==> config.mk <==
export PLATFORM = ihp-sg13g2
export DESIGN_NAME = vga_timing_gen
export DESIGN_NICKNAME = d
export VERILOG_FILES = /design/src/rtl/vga_pkg.sv /design/src/rtl/vga_timing_gen_pixel_tick_gen.sv /design/src/rtl/vga_timing_gen.sv
export SDC_FILE = /design/constraint.sdc
export NUM_CORES = 1
export LEC_CHECK = 0
export BUFFER_PORTS_ARGS = -buffer_cell sg13g2_buf_2
export CAP_MARGIN = 20
export CORE_MARGIN = 25
export CORE_UTILIZATION = 54
export DETAILED_ROUTE_END_ITERATION = 16
export PLACE_DENSITY = 0.92
export SETUP_SLACK_MARGIN = 0.3
export SKIP_LAST_GASP = 1
export SLEW_MARGIN = 20
export SYNTH_ARGS = -nofsm -noshare
export SYNTH_HDL_FRONTEND = slang
export SYNTH_SLANG_ARGS = --single-unit
==> constraint.sdc <==
create_clock -name clk -period 1.8 [get_ports clk]
set_clock_uncertainty 0.2 [all_clocks]
set_input_delay 0.45 -clock clk [delete_from_list [all_inputs] [get_ports clk]]
set_output_delay 0.45 -clock clk [all_outputs]
set_load 0.05 [all_outputs]
==> src/rtl/vga_pkg.sv <==
// Shared VGA timing defaults (640x480 @ 60 Hz) and small decode helpers.
// Raster blocks import this so every layer agrees on the same window math.
package vga_pkg;

    typedef logic [9:0] coord_t;

    localparam int DEF_CLK_DIV = 2;
    localparam int DEF_H_VIS   = 640;
    localparam int DEF_H_FP    = 16;
    localparam int DEF_H_SYNC  = 96;
    localparam int DEF_H_BP    = 48;
    localparam int DEF_V_VIS   = 480;
    localparam int DEF_V_FP    = 10;
    localparam int DEF_V_SYNC  = 2;
    localparam int DEF_V_BP    = 33;

    localparam int H_TOTAL     = DEF_H_VIS + DEF_H_FP + DEF_H_SYNC + DEF_H_BP;
    localparam int V_TOTAL     = DEF_V_VIS + DEF_V_FP + DEF_V_SYNC + DEF_V_BP;
    localparam int HSYNC_START = DEF_H_VIS + DEF_H_FP;
    localparam int HSYNC_END   = HSYNC_START + DEF_H_SYNC;
    localparam int VSYNC_START = DEF_V_VIS + DEF_V_FP;
    localparam int VSYNC_END   = VSYNC_START + DEF_V_SYNC;

    // Half-open window test: lo <= v < hi.
    function automatic logic in_window(coord_t v, coord_t lo, coord_t hi);
        return (v >= lo) && (v < hi);
    endfunction

endpackage

==> src/rtl/vga_timing_gen_pixel_tick_gen.sv <==
// System-clock divider producing a registered one-clock pixel strobe.
// With CLK_DIV = 1 the strobe sits high continuously once out of reset.
module pixel_tick_gen #(
    parameter int CLK_DIV = 2
) (
    input  logic clk,
    input  logic rst_n,
    output logic tick
);

    localparam int CW = (CLK_DIV > 1) ? $clog2(CLK_DIV) : 1;
    localparam logic [CW-1:0] LAST = CW'(CLK_DIV - 1);

    logic [CW-1:0] cnt_q, cnt_d;
    logic          tick_q;

    always_comb begin
        cnt_d = (cnt_q == LAST) ? '0 : cnt_q + 1'b1;
    end

    // Strobe is registered from the next count so it lines up with cnt_q == LAST.
    always_ff @(posedge clk or negedge rst_n) begin
        if (!rst_n) begin
            cnt_q  <= '0;
            tick_q <= 1'b0;
        end else begin
            cnt_q  <= cnt_d;
            tick_q <= (cnt_d == LAST);
        end
    end

    assign tick = tick_q;

endmodule

==> src/rtl/vga_timing_gen.sv <==
// Raster scan generator: pixel divider, x/y counters, sync/blank decode and
// line/frame strobes, all registered so x/y and their decodes change together.
module vga_timing_gen
    import vga_pkg::*;
#(
    parameter int CLK_DIV  = DEF_CLK_DIV,
    parameter int H_VIS    = DEF_H_VIS,
    parameter int H_FP     = DEF_H_FP,
    parameter int H_SYNC   = DEF_H_SYNC,
    parameter int H_BP     = DEF_H_BP,
    parameter int V_VIS    = DEF_V_VIS,
    parameter int V_FP     = DEF_V_FP,
    parameter int V_SYNC   = DEF_V_SYNC,
    parameter int V_BP     = DEF_V_BP,
    parameter bit SYNC_POL = 1'b0
) (
    input  logic       clk,
    input  logic       rst_n,
    output logic [9:0] x,
    output logic [9:0] y,
    output logic       video_on,
    output logic       hsync,
    output logic       vsync,
    output logic       pixel_tick,
    output logic       line_tick,
    output logic       frame_tick
);

    localparam coord_t X_MAX    = coord_t'(H_VIS + H_FP + H_SYNC + H_BP - 1);
    localparam coord_t Y_MAX    = coord_t'(V_VIS + V_FP + V_SYNC + V_BP - 1);
    localparam coord_t X_VIS    = coord_t'(H_VIS);
    localparam coord_t Y_VIS    = coord_t'(V_VIS);
    localparam coord_t HS_BEG   = coord_t'(H_VIS + H_FP);
    localparam coord_t HS_END   = coord_t'(H_VIS + H_FP + H_SYNC);
    localparam coord_t VS_BEG   = coord_t'(V_VIS + V_FP);
    localparam coord_t VS_END   = coord_t'(V_VIS + V_FP + V_SYNC);

    logic   tick;
    logic   x_wrap;
    coord_t x_q, x_d, y_q, y_d;
    logic   von_q, hs_q, vs_q, line_q, frame_q;

    pixel_tick_gen #(.CLK_DIV(CLK_DIV)) u_pixel_tick_gen (
        .clk   (clk),
        .rst_n (rst_n),
        .tick  (tick)
    );

    assign x_wrap = tick && (x_q == X_MAX);

    always_comb begin
        x_d = x_q;
        y_d = y_q;
        if (tick) begin
            x_d = x_wrap ? '0 : x_q + 10'd1;
            if (x_wrap) begin
                y_d = (y_q == Y_MAX) ? '0 : y_q + 10'd1;
            end
        end
    end

    // Decodes use x_d/y_d so they land on the same edge as the counters.
    always_ff @(posedge clk or negedge rst_n) begin
        if (!rst_n) begin
            x_q     <= '0;
            y_q     <= '0;
            von_q   <= 1'b0;
            hs_q    <= ~SYNC_POL;
            vs_q    <= ~SYNC_POL;
            line_q  <= 1'b0;
            frame_q <= 1'b0;
        end else begin
            x_q     <= x_d;
            y_q     <= y_d;
            von_q   <= (x_d < X_VIS) && (y_d < Y_VIS);
            hs_q    <= in_window(x_d, HS_BEG, HS_END) ? SYNC_POL : ~SYNC_POL;
            vs_q    <= in_window(y_d, VS_BEG, VS_END) ? SYNC_POL : ~SYNC_POL;
            line_q  <= x_wrap;
            frame_q <= x_wrap && (y_q == Y_MAX);
        end
    end

    assign x          = x_q;
    assign y          = y_q;
    assign video_on   = von_q;
    assign hsync      = hs_q;
    assign vsync      = vs_q;
    assign pixel_tick = tick;
    assign line_tick  = line_q;
    assign frame_tick = frame_q;

endmodule

==> ihp-sg13g2_excerpts/config.mk <==
# Some lines of ihp-sg13g2/config.mk
# The design's config.mk overrides what is set with ?=.
export DONT_USE_CELLS += \
sg13g2_lgcp_1 \
sg13g2_sighold \
sg13g2_slgcp_1 \
sg13g2_dfrbp_2
export MIN_ROUTING_LAYER    ?= Metal2
export MAX_ROUTING_LAYER    ?= Metal5
==> ihp-sg13g2_excerpts/tech.lef <==
# Some lines of ihp-sg13g2/lef/sg13g2_tech.lef
LAYER Metal1
  TYPE ROUTING ;
  DIRECTION HORIZONTAL ;
  PITCH 0.42 ;
  WIDTH 0.16 ;
END Metal1
LAYER Metal2
  TYPE ROUTING ;
  DIRECTION VERTICAL ;
  PITCH 0.48 ;
  WIDTH 0.20 ;
END Metal2
LAYER Metal3
  TYPE ROUTING ;
  DIRECTION HORIZONTAL ;
  PITCH 0.42 ;
  WIDTH 0.20 ;
END Metal3
LAYER Metal4
  TYPE ROUTING ;
  DIRECTION VERTICAL ;
  PITCH 0.48 ;
  WIDTH 0.20 ;
END Metal4
LAYER Metal5
  TYPE ROUTING ;
  DIRECTION HORIZONTAL ;
  PITCH 0.42 ;
  WIDTH 0.20 ;
END Metal5
# Some lines of ihp-sg13g2/lef/sg13g2_stdcell.lef
SITE CoreSite
  CLASS CORE ;
  SIZE 0.48 BY 3.78 ;
END CoreSite
==> ihp-sg13g2_excerpts/setRC.tcl <==
# Some lines of ihp-sg13g2/setRC.tcl
# Resistance in kohm and capacitance in pF, per um of wire. Final timing uses extracted values instead.
set_layer_rc -layer Metal2 -resistance 2.53519E-03 -capacitance 1.69121E-04
set_layer_rc -layer Metal3 -resistance 1.54329E-03 -capacitance 1.82832E-04
set_layer_rc -layer Metal4 -resistance 6.31424E-04 -capacitance 1.66454E-04
set_layer_rc -layer Metal5 -resistance 6.84051E-04 -capacitance 8.57431E-05
set_wire_rc -signal -resistance 2.07259E-03 -capacitance 1.73072E-04
set_wire_rc -clock -resistance 2.48603E-03 -capacitance 1.44812E-04
==> ihp-sg13g2_excerpts/cells.lib <==
/* An excerpt, not the whole library; the values are those that the flow read. Cells: for some kinds
   of gate, the type with the most instances after synthesis (run 1). It also covers part of the
   worst setup path after layout (run 1). Some of that path's arcs have their delay table, with only
   the index points near the path's slews and loads. Where several tables fit an arc's edges, the
   slowest sets its delay; tables that set no delay on this path are left out. Other cells,
   attributes and tables are omitted. */
/* ihp-sg13g2/lib/sg13g2_stdcell_typ_1p20V_25C.lib */
library (sg13g2_stdcell_typ_1p20V_25C) {
  delay_model : table_lookup;
  capacitive_load_unit (1,pf);
  leakage_power_unit : "1pW";
  time_unit : "1ns";
  voltage_unit : "1V";
  nom_temperature : 25;
  nom_voltage : 1.2;
  operating_conditions (sg13g2_stdcell_typ_1p20V_25C) {
    process : 1;
    temperature : 25;
    voltage : 1.2;
  }
  lu_table_template (TIMING_DELAY_7x7ds1) {
    variable_1 : input_net_transition;
    variable_2 : total_output_net_capacitance;
  }
  cell (sg13g2_dfrbpq_1) {
    area : 48.9888;
    cell_leakage_power : 510.516;
    pin (Q) {
      direction : "output";
      function : "IQ";
    }
    pin (CLK) {
      direction : "input";
      capacitance : 0.00276968;
    }
    pin (D) {
      direction : "input";
      capacitance : 0.00141962;
    }
    pin (RESET_B) {
      direction : "input";
      capacitance : 0.00508666;
    }
    ff (IQ,IQN) {
      clear : "RESET_B'";
      clocked_on : "CLK";
      next_state : "D";
    }
  }
  cell (sg13g2_dfrbpq_2) {
    area : 50.8032;
    pin (Q) {
      direction : "output";
      function : "IQ";
      timing () {
        related_pin : "CLK";
        timing_sense : non_unate;
        timing_type : rising_edge;
        cell_fall (TIMING_DELAY_7x7ds1) {
          index_1 ("0.0186, 0.0966");
          index_2 ("0.001, 0.0468, 0.078");
          values ( \
            "0.166796, 0.229169, 0.264228", \
            "0.204373, 0.266674, 0.301771" \
          );
        }
      }
    }
    pin (CLK) {
      direction : "input";
      capacitance : 0.00277906;
    }
    pin (D) {
      direction : "input";
      capacitance : 0.00142328;
    }
    pin (RESET_B) {
      direction : "input";
      capacitance : 0.00513072;
    }
    ff (IQ,IQN) {
      clear : "RESET_B'";
      clocked_on : "CLK";
      next_state : "D";
    }
  }
  cell (sg13g2_nand2_1) {
    area : 7.2576;
    cell_leakage_power : 81.2456;
    pin (Y) {
      direction : "output";
      function : "!(A*B)";
    }
    pin (A) {
      direction : "input";
      capacitance : 0.00288593;
    }
    pin (B) {
      direction : "input";
      capacitance : 0.00297812;
    }
  }
  cell (sg13g2_nor2_2) {
    area : 10.8864;
    pin (Y) {
      direction : "output";
      function : "!(A+B)";
      timing () {
        related_pin : "A";
        timing_sense : negative_unate;
        timing_type : combinational;
        cell_rise (TIMING_DELAY_7x7ds1) {
          index_1 ("0.0186, 0.0966, 0.174");
          index_2 ("0.001, 0.0234");
          values ( \
            "0.0393946, 0.106203", \
            "0.0627281, 0.136898", \
            "0.0745904, 0.16073" \
          );
        }
      }
    }
    pin (A) {
      direction : "input";
      capacitance : 0.00580332;
    }
    pin (B) {
      direction : "input";
      capacitance : 0.00560432;
    }
  }
  cell (sg13g2_o21ai_1) {
    area : 9.072;
    cell_leakage_power : 126.64;
    pin (Y) {
      direction : "output";
      function : "!((A1+A2)*B1)";
    }
    pin (A1) {
      direction : "input";
      capacitance : 0.00337155;
    }
    pin (A2) {
      direction : "input";
      capacitance : 0.0033406;
    }
    pin (B1) {
      direction : "input";
      capacitance : 0.00320963;
    }
  }
  cell (sg13g2_or3_1) {
    area : 12.7008;
    pin (X) {
      direction : "output";
      function : "(A+B+C)";
      timing () {
        related_pin : "C";
        timing_sense : positive_unate;
        timing_type : combinational;
        cell_fall (TIMING_DELAY_7x7ds1) {
          index_1 ("0.0186, 0.0966");
          index_2 ("0.001, 0.0234");
          values ( \
            "0.11264, 0.18736", \
            "0.141305, 0.216676" \
          );
        }
      }
    }
    pin (A) {
      direction : "input";
      capacitance : 0.00259423;
    }
    pin (B) {
      direction : "input";
      capacitance : 0.00252763;
    }
    pin (C) {
      direction : "input";
      capacitance : 0.00240308;
    }
  }
  cell (sg13g2_xor2_1) {
    area : 14.5152;
    pin (X) {
      direction : "output";
      function : "(A^B)";
      timing () {
        related_pin : "B";
        timing_sense : positive_unate;
        timing_type : combinational;
        when : "!A";
        cell_rise (TIMING_DELAY_7x7ds1) {
          index_1 ("0.0186, 0.0966");
          index_2 ("0.001, 0.0234, 0.039");
          values ( \
            "0.0748588, 0.203347, 0.292217", \
            "0.106176, 0.236836, 0.326459" \
          );
        }
      }
    }
    pin (A) {
      direction : "input";
      capacitance : 0.00574527;
    }
    pin (B) {
      direction : "input";
      capacitance : 0.00513561;
    }
  }
}
### After elaboration in Yosys (flattened, before gate mapping)

Cells that the tools add are included.

| storage, ports and cells | value |
|---|---|
| logic and storage cells | 32 |
| register bits | 26 |
| memories | 0 |
| RAM bits | 0 |
| bits of input ports | 2 |
| latch bits | 0 |
| output and inout port bits | 26 |
| ROM bits | 0 |

| operators by class | value |
|---|---|
| bitwise logic cells | 0 |
| divide/modulo/power cells | 0 |
| order comparisons | 6 |
| add/sub/neg operators | 3 |
| reductions and logical operators | 5 |
| multipliers | 0 |
| equal/unequal tests | 2 |
| shift-type cells | 0 |
| muxes and demuxes | 8 |

Operator list:

| kind | count |
|---|---|
| 10-bit 2-to-1 mux | 5 |
| 10-bit by 1-bit adder with 10-bit output (second input constant) | 2 |
| 10-bit == test (second input constant) | 2 |
| 10-bit < comparator (second input constant) | 2 |
| 10-bit by 9-bit < comparator with 1-bit output (second input constant) | 2 |
| 10-bit >= comparator (second input constant) | 1 |
| 10-bit by 9-bit >= comparator with 1-bit output (second input constant) | 1 |
| 1-bit logical AND | 5 |
| 1-bit 2-to-1 mux | 3 |
| 1-bit adder (second input constant) | 1 |

### Logic depth before layout (Yosys ltp)

Gate-level depths: netlist (run 1).

| depth | value |
|---|---|
| word-level depth | 7 |
| mapped depth | 7 |
| mapped depth without buffers | 6 |

### Cells and area by module

From an unflattened synthesis (run 1), not the netlist that was laid out.

| second synthesis, totals | value |
|---|---|
| cell total of the unflattened synthesis | 120 |
| area, all modules | 2,240.7 um^2 |

By module, submodules not included:

| module | sequential area each (um^2) | area an instance (um^2) | times used | cells each |
|---|---|---|---|---|
| vga_timing_gen | 1,224.7 | 2,184.5 | 1 | 118 |
| pixel_tick_gen | 49.0 | 56.2 | 1 | 2 |

### Worst setup path before layout (run 1)

OpenSTA, ideal clock, no wires.

| path | value |
|---|---|
| kind | register -> register |
| start point | register, netlist name u_pixel_tick_gen.cnt_q |
| end point | register von_q, in the netlist video_on |
| data required time | 1,480 ps |
| path buffers | 1 |
| slack | 124 ps |
| setup time | 120 ps |
| cell stages (with the launch flop) | 7 |
| data arrival time | 1,357 ps |
| path through | dfrbpq_1 -> nand4_1 -> or4_1 -> buf_4 -> nor4_2 -> nand3b_1 -> and4_1 |

RTL lines:

| what | RTL line | source |
|---|---|---|
| to (signal assigned) | vga_timing_gen.sv:75 | `von_q <= (x_d < X_VIS) && (y_d < Y_VIS);` |
| to (decl) | vga_timing_gen.sv:41 | `logic von_q, hs_q, vs_q, line_q, frame_q;` |

### Final worst setup path (run 1)

| path | value |
|---|---|
| start point | register x_q[7], in the netlist x[7] |
| end point | register y_q[8], in the netlist y[8] |

| between the ends | value |
|---|---|
| word-level cells in the longest chain between the ends | 4 |

RTL lines:

| what | RTL line | source |
|---|---|---|
| from (decl) | vga_timing_gen.sv:40 | `coord_t x_q, x_d, y_q, y_d;` |
| from (signal assigned) | vga_timing_gen.sv:65 | `x_q <= '0;` |
| from (signal assigned) | vga_timing_gen.sv:73 | `x_q <= x_d;` |
| 10-bit == test | vga_timing_gen.sv:49 | `assign x_wrap = tick && (x_q == X_MAX);` |
| 1-bit logical AND | vga_timing_gen.sv:49 |  |
| 10-bit 2-to-1 mux | vga_timing_gen.sv:56 | `if (x_wrap) begin` |
| 10-bit 2-to-1 mux | vga_timing_gen.sv:54 | `if (tick) begin` |
| net y_d[8] | vga_timing_gen.sv:40 |  |
| to (signal assigned) | vga_timing_gen.sv:74 | `y_q <= y_d;` |
| to (decl) | vga_timing_gen.sv:40 |  |

The timed path passes the listed nets, and every way through them passes these cells.

### The excerpt's cells in the synthesized netlist (run 1)

Cells by type:

| cell type | count | area of all instances (um^2) |
|---|---|---|
| dfrbpq_1 | 26 | 1,273.7 |
| nand2_1 | 14 | 101.6 |
| o21ai_1 | 11 | 99.8 |
| xor2_1 | 5 | 72.6 |
| or3_1 | 1 | 12.7 |
| nor2_2 | 1 | 10.9 |
| other types (23) | 63 | 676.7 |
| total | 121 | 2,248.0 |

### Cell delays on the worst setup path of the routed design (run 1)

With extracted wires. A load is pins plus wire; the timer also models wire resistance, so a delay can differ from the table's value at that load.

| start of the path | value |
|---|---|
| kind | register -> register |
| clock arrival at the launching flip-flop | 0.2030 ns |

Arcs:

| cell type | timing arc | transitions | input wire delay (ns) | input transition (ns) | fanout | load (pF) | arc delay (ns) |
|---|---|---|---|---|---|---|---|
| dfrbpq_2 | CLK -> Q | rise -> fall | 0.0000 | 0.0716 | 8 | 0.0340 | 0.2370 |
| or3_1 | C -> X | fall -> fall | 0.0003 | 0.0645 | 4 | 0.0169 | 0.1825 |
| or4_1 | C -> X | fall -> fall | 0.0003 | 0.0769 | 6 | 0.0350 | 0.3030 |
| nor2_2 | A -> Y | fall -> rise | 0.0006 | 0.1385 | 5 | 0.0207 | 0.1399 |
| and4_1 | D -> X | rise -> rise | 0.0003 | 0.1154 | 1 | 0.0064 | 0.1929 |
| xor2_1 | B -> X | rise -> rise | 0.0000 | 0.0521 | 1 | 0.0025 | 0.0969 |

| at the end point | value |
|---|---|
| data arrival time | 1.3567 ns |
| data required time | 1.6954 ns |
| slack | 0.3387 ns |

==> impl_metrics.toml, run 1 <==
[outcome]
status = "finished, final reports clean"

[setup_path]
r2r_cells = 5
worstPathRequired_ps = 1700
cp_cell_sequence = "or3_1 -> or4_1 -> nor2_2 -> and4_1 -> xor2_1"
end_kind = "flip-flop"
start_kind = "flip-flop"
arrival_ps = 1360
cp_slowest_cell = "or4_1"
slowest_delay_ps = 300
worstPathMaxFanout = 8
critPathKind = "reg -> reg"

[sta]
min_period_ps = 1460
worst_pin_slew_ps = 237
drv_fanout = 0
slew_headroom_pct = 90.6
rsz0062_at_grt = "yes"
maxSlewViolCount = 0
finalSetupViolations = 0
whs_ps = 110
min_period_over_period_pct = 81.2
hold_viol = 0
max_freq_ghz = 0.684
setup-tns-final_ps = 0

[finish]
n_fill_cell = 171
fin_area_um2 = 2710
layout_common_cells = "buf_2, buf_1, dfrbpq_1"
antenna_cells = 0
final_cells = 175
final_common_cell = "buf_2"
drive_gt1_share_pct = 25.7
nets = 176
syn2layout_area_growth_pct = 20.6
seq_area_um2 = 1290
multiInputGateArea_um2 = 931

[grt]
use_metal3_pct = 6.47
gr-usage-metal4_pct = 0.111
antenna_found_initial = 0
grt_pass1_wl_mm = 6.22
use_metal2_pct = 12.0
grt_max_degree = 9
grt_overflow = 0
gr-usage-all-layers_pct = 4.47
grt_busiest_layer = "Metal2"
grt_pass1_vias = 959

[floorplan]
fp-row-count = 16
die_x_um = 115
taps = 0
io_pins = 28
core_um2 = 3860
start_util_pct = 58.2
die_h_um = 115
dieArea_um2 = 13100

[yosys]
ys_types = 29
ys_seq_elements = 26
yosysSeqAreaShare_pct = 56.7
synth_fp_nets = 123
synth_warnings = 1
syn-cell-area_um2 = 2250
syn_avg_cell_area_um2 = 18.6
syn_inst = 121

[power]
power.leakage_nw = 87.9
peakVddDrop_mv = 4.85
p_per_area_nw_per_um2 = 353
power.total_w = 0.000957

[drt]
vias = 1077
post_drt_wl_per_cell_um = 24.9
drt_iter0_markers = 84
ant_nets = 0
drc = 0
dr.pass1.iters = 4
routed_wl_mm = 4.35
vias_per_cell = 6.15

[placed_design]
place_area_um2 = 2530
gp_congestion = 0.482
io_buffer_count = 27
hpwl_mm = 3.21
dp_cells = 153

[clock_tree]
clk_pin_slew_worst_paths_ps = 80
cts_tree = "built"
cts_buffers = 5
cts_buffer_depth = 2
clk_latency_ps = 210
htree_levels = 2
cts_sinks = 26
root_buffer = "buf_2"

[hold_path]
hold-path-cell-count = 1
hp-class = "reg -> reg"

[run]
drv_cap = 0
[Yosys cell counts]
cell type,instances,area share (%)
nor4_1,1,0.48
nand2_1,14,4.5
nor2_1,6,1.9
and4_1,3,1.9
nand2b_1,3,1.2
or3_1,1,0.56
o21ai_1,11,4.4
or4_1,3,1.9
nor4_2,1,0.97
a21o_1,1,0.56
buf_4,1,0.65
and2_1,2,0.81
mux2_1,1,0.81
and3_1,3,1.7
a21oi_1,4,1.6
xor2_1,5,3.2
nand3_1,4,1.6
a22oi_1,1,0.48
xnor2_1,9,5.8
or2_1,2,0.81
dfrbpq_1,26,57
nor2b_1,3,1.2
nand3b_1,1,0.56
nand4_1,2,0.97
or3_2,1,0.65
inv_2,1,0.32
inv_1,6,1.5
nor2_2,1,0.48
nor3_1,4,1.6
[through the flow]
| step | setup WS [ps] | util [%] |
|---|---|---|
| finish | 339 | 70.2 |
| global placement | 357 | 65.6 |
| detailed placement | 322 | 65.6 |
| CTS | 308 | 67.2 |
| global route | 260 | 70.2 |
| floorplan | 300 | - |
[logic make-up (layout without fill, tap and decap cells)]
group           Yosys count  in the layout  synth area share (%)
buf+inv                   8             62                  2.42
simple gates             55             55                  24.0
mux                       1              1                 0.807
flops                    26             26                  56.7
xor+xnor                 14             14                  9.04
compound gates           17             17                  7.10
[layout make-up]
type                            count  area share, %
Sequential cell                    26           47.5
Timing Repair Buffer               47           14.4
Multi-Input combinational cell     87           34.3
Clock buffer                        6           1.94
Inverter                            7           1.47
Clock inverter                      2          0.402
[power by group]
part,switching [W],internal [W],total [W]
Combinational,0.00000770,0.00000188,0.00000961
Clock,0.000120,0.0000654,0.000185
Sequential,0,0.000762,0.000762
[state kept, by name, indices dropped and copies added (netlist names)]
register and flops:
vsync 1, u_pixel_tick_gen.cnt_q 1, hsync 1, x 10, line_tick 1, video_on 1, frame_tick 1, y 10
[per-layer routing]
metal | vias up | wire, um | part of all wire (%)
Metal5 | - | 0 | 0
Metal3 | 36 | 1770 | 41
Metal4 | 0 | 217 | 5.0
Metal2 | 495 | 2360 | 54
Metal1 | 546 | - | -
[final timing paths]
check,from,end,slack [ps]
setup / recovery,x[7],y[8],340
hold reg to reg,x[1],x[1],110
min in group asynchronous,rst_n,y[2],270
max in group asynchronous,rst_n,x[6],820
hold / removal,x[1],x[1],110
setup reg to reg,x[7],y[8],340
[what timing repair did]
item | 4_1_cts | 5_1_grt
resized for setup | 0 | 4
endpoints found under the setup margin | 2 | 8
setup buffers | 0 | 14
hold buffers | 0 | 0
pin swaps | 1 | 5
[worst max-delay path, delay by kind of cell (launching register included)]
| kind | cells | cell delay, ps |
|---|---|---|
| AND/OR/NAND/NOR | 4 | 810 |
| flip-flops | 1 | 240 |
| XOR/XNOR | 1 | 100 |
Power figures use the tool's default switching activity.
==> run 2: changes to the inputs <==
Settings changed: CORE_UTILIZATION 54 to 48, PLACE_DENSITY 0.92 to 0.87.
Clock period 1.8 ns to 1.2 ns, I/O delays scaled along.
==> run 2 against run 1 <==
Register-to-register slack worse by 720 ps; cell count is 26% higher; sequential share of layout area is 15 points lower; total power is 53% higher; global-route usage is 2.3 points higher; critical path depth is 2 higher; clock power is 66% higher; via count is 45% higher; non-clock buffer count is 46 higher; worst hold slack better by 6.5 ps; combinational power is 88% higher; largest cell class is now buffers; worst setup slack worse by 720 ps; the run now ends with negative setup slack unresolved.
==> impl_metrics.toml, run 2 (synthesis results as in run 1) <==
[setup_path]
end_kind = "flip-flop"
worstPathRequired_ps = 1110
arrival_ps = 1480
start_kind = "flip-flop"
worstPathMaxFanout = 4
critPathKind = "reg -> reg"

[grt]
antenna_found_initial = 0
grt_pass1_vias = 1335
grt_pass1_wl_mm = 10.1
gr-usage-all-layers_pct = 6.72
grt_max_degree = 9
grt_overflow = 0

[drt]
dr_wl_metal4_mm = 1.11
ant_nets = 0
wl_metal2_mm = 4.37
routed_wl_mm = 8.76
vias_per_cell = 7.05
post_drt_wl_per_cell_um = 39.6
vias = 1558
drc = 0
drt_iter0_markers = 190
wl_metal3_mm = 3.25
dr.pass1.iters = 4

[placed_design]
dp_slack_ps = -144
io_buffer_count = 27
hpwl_mm = 3.78
gp_congestion = 0.509
place_area_um2 = 2770

[clock_tree]
clk_pin_slew_worst_paths_ps = 90
htree_levels = 2
clk_latency_ps = 220
cts_buffer_depth = 2
root_buffer = "buf_2"
cts_sinks = 26
cts_buffers = 5
cts_tree = "built"

[sta]
fin_ws_ps = -377
finalSetupViolations = 21
drv_fanout = 0
worst_pin_slew_ps = 270
rsz0062_at_grt = "yes"
max_freq_ghz = 0.634
min_period_ps = 1580
slew_headroom_pct = 89.2
min_period_over_period_pct = 131
hold_viol = 0
maxSlewViolCount = 0

[finish]
final_common_cell = "buf_1"
syn2layout_area_growth_pct = 78.1
antenna_cells = 0
layout_common_cells = "buf_1, buf_8, dfrbpq_2"
nets = 222
fin_area_um2 = 4000
drive_gt1_share_pct = 46.2

[run]
drv_cap = 0

[floorplan]
die_h_um = 118
taps = 0
fp-row-count = 17
io_pins = 28
start_util_pct = 51.7
die_x_um = 118
core_um2 = 4350
dieArea_um2 = 14000

[power]
power.leakage_nw = 81.1
peakVddDrop_mv = 3.21
power.total_w = 0.00147
p_per_area_nw_per_um2 = 366

[outcome]
status = "finished with violations"
violations = "negative setup slack"

[hold_path]
hp-class = "in -> async"
run 2: layout make-up:
cell class                 instances  area [um^2]
sequential                        26         1310
timing repair buffer              93         1600
clock buffer                       6         52.6
clock inverter                     2         10.9
inverter                           7         43.5
fill                              92          345
multi-input combinational         87          980
run 2: final timing paths:
path	from	end	slack, ps	cells past startpoint
setup / recovery	x[2]	vsync	-380	7
hold / removal	rst_n	y[4]	120	1
setup reg to reg	x[2]	vsync	-380	7
hold reg to reg	x[3]	x[3]	230	2
max in group asynchronous	rst_n	x[7]	420	2
min in group clk	x[3]	x[3]	230	2
run 2: stage by stage:
step,hold slack (ps),utilization [%],cells,TNS (ps)
final,117,92.1,221,-4980
after global routing,104,92.1,221,-5500
after CTS,99.1,83.1,202,-1390
after detailed placement,138,63.7,184,-1030
after global placement,120,63.7,184,-643
after floorplan,150,-,121,-3020
run 2: metal layers:
| metal | global-route usage (%) | part of all wire, % | vias to the layer above |
|---|---|---|---|
| Metal4 | 0.735 | 13 | 7 |
| Metal3 | 8.91 | 37 | 136 |
| Metal1 | - | - | 638 |
| Metal2 | 18.5 | 50 | 777 |
| Metal5 | 0 | 0.27 | - |
run 2: what timing repair did:
action | CTS | global route
resized for setup | 104 | 35
hold buffers | 0 | 0
setup endpoints to repair | 47 | 50
gates cloned | 0 | 0
hold endpoints to repair | 0 | 0
setup buffers | 10 | 19
pin swaps | 15 | 12
run 2: report_power, final:
| group | switching, W | internal [W] |
|---|---|---|
| registers | 0 | 0.00114 |
| logic | 0.0000145 | 0.00000357 |
| clock network | 0.000209 | 0.0000988 |
| total | 0.000223 | 0.00124 |
run 2: worst max-delay path, stage by stage (launching register included):
cell	delay, ps
dfrbpq_2	220
nand4_1	220
or4_1	290
buf_1	110
inv_2	60
nand2_2	80
xnor2_1	140
and3_1	150
==> run 3: changes to the inputs <==
Settings changed: CORE_ASPECT_RATIO set to 0.75, CORE_UTILIZATION 48 to 43, PLACE_DENSITY 0.87 to 0.8.
==> run 3 against run 2 <==
The flow still finishes with violations (negative setup slack); sequential share of layout area increased by 1.1 points; clock power increased by 19%; total power increased by 4.7%; worst setup slack improved by 89 ps; critical path depth decreased by 2; cell count decreased by 3.6%; first-iteration DRC count decreased by 8.4%; final area decreased by 3.7%; sequential power about the same; critical path type unchanged; critical endpoint unchanged; largest power group unchanged.
==> impl_metrics.toml, run 3 (synthesis results as in run 1) <==
[sta]
slew_headroom_pct = 90.4
min_period_ps = 1490
maxSlewViolCount = 0
hold_viol = 0
max_freq_ghz = 0.672
drv_fanout = 0
min_period_over_period_pct = 124
finalSetupViolations = 21
rsz0062_at_grt = "yes"
fin_ws_ps = -288
worst_pin_slew_ps = 240

[floorplan]
taps = 0
io_pins = 28
fp-row-count = 16
die_x_um = 133
dieArea_um2 = 15000
die_h_um = 113
core_um2 = 5020
start_util_pct = 44.8

[clock_tree]
cts_sinks = 26
clk_latency_ps = 210
htree_levels = 2
cts_tree = "built"
clk_pin_slew_worst_paths_ps = 60
root_buffer = "buf_4"
cts_buffers = 5
cts_buffer_depth = 2

[setup_path]
worstPathRequired_ps = 1080
regToRegEndpoint = "vsync"
r2r_cells = 5
worstPathMaxFanout = 5
critPathLaunch = "u_pixel_tick_gen.cnt_q"
critPathKind = "reg -> reg"
arrival_ps = 1370
start_kind = "flip-flop"
r2r-start = "u_pixel_tick_gen.cnt_q"
reg2reg_slack_ps = -290
end_kind = "flip-flop"

[drt]
vias_per_cell = 6.32
post_drt_wl_per_cell_um = 31.9
drc = 0
dr.pass1.iters = 4
ant_nets = 0
vias = 1346
drt_iter0_markers = 174
routed_wl_mm = 6.79

[finish]
drive_gt1_share_pct = 45.5
fin_util_pct = 76.8
antenna_cells = 0
syn2layout_area_growth_pct = 71.5
layout_common_cells = "buf_8, buf_1, dfrbpq_2"
nets = 214
final_common_cell = "buf_8"

[outcome]
violations = "negative setup slack"
status = "finished with violations"

[placed_design]
io_buffer_count = 27
gp_congestion = 0.498
hpwl_mm = 3.87
dp_slack_ps = -176

[grt]
grt_pass1_vias = 1253
grt_overflow = 0
gr-usage-all-layers_pct = 5.80
grt_max_degree = 9
antenna_found_initial = 0
grt_pass1_wl_mm = 9.35

[hold_path]
hp-class = "in -> async"

[power]
peakVddDrop_mv = 3.96
power.leakage_nw = 129
p_per_area_nw_per_um2 = 398

[run]
drv_cap = 0
[run 3: worst max-delay path by stage]
stage          endpoint  slack, ps  cells after the start
6_report          vsync       -290                      5
4_1_cts        video_on       -170                      5
2_1_floorplan      y[8]       -300                      6
3_3_place_gp       y[9]       -110                      6
3_5_place_dp   video_on       -180                      5
5_1_grt           vsync       -350                      7
[run 3: metal layers]
| metal | vias up | wire, um | global-route usage [%] |
|---|---|---|---|
| Metal2 | 624 | 3620 | 16.4 |
| Metal3 | 96 | 2430 | 7.47 |
| Metal5 | - | 13 | 0 |
| Metal4 | 3 | 717 | 0.532 |
| Metal1 | 623 | - | - |
[run 3: cell type report]
| type | instances | area (um^2) |
|---|---|---|
| Multi-Input combinational cell | 87 | 956 |
| Inverter | 7 | 43.5 |
| Fill cell | 164 | 1170 |
| Timing Repair Buffer | 85 | 1460 |
| Clock buffer | 6 | 79.8 |
| Sequential cell | 26 | 1310 |
| Clock inverter | 2 | 10.9 |
[run 3: metrics by stage]
| stage | power, W | hold slack (ps) | TNS [ps] | instances | cell area, um^2 |
|---|---|---|---|---|---|
| 2_1_floorplan | 0.00117 | 150 | -3020 | 121 | 2260 |
| 3_3_place_gp | 0.00118 | 132 | -759 | 187 | 2780 |
| 3_5_place_dp | 0.00118 | 160 | -1350 | 187 | 2780 |
| 4_1_cts | 0.00154 | 137 | -1670 | 205 | 3670 |
| 5_1_grt | 0.00158 | 138 | -4880 | 213 | 3860 |
| 6_report | 0.00154 | 145 | -3500 | 213 | 3860 |
[run 3: worst max-delay path, stage by stage, from the launching register on]
cell	delay, ps
dfrbpq_2	200
nand4_1	190
or4_1	280
nor2_2	150
xor2_1	190
and3_1	160
[run 3: repair_timing]
action,4_1_cts,5_1_grt
setup endpoints to repair,47,49
hold buffers,0,0
resized for setup,112,17
pin swaps,10,11
setup buffers,10,8
[run 3: power by group]
| group | total (W) | switching [W] | internal (W) |
|---|---|---|---|
| Combinational | 0.0000150 | 0.0000119 | 0.00000307 |
| Sequential | 0.00115 | 0 | 0.00115 |
| Clock | 0.000368 | 0.000199 | 0.000169 |
| Total | 0.00154 | 0.000211 | 0.00132 |
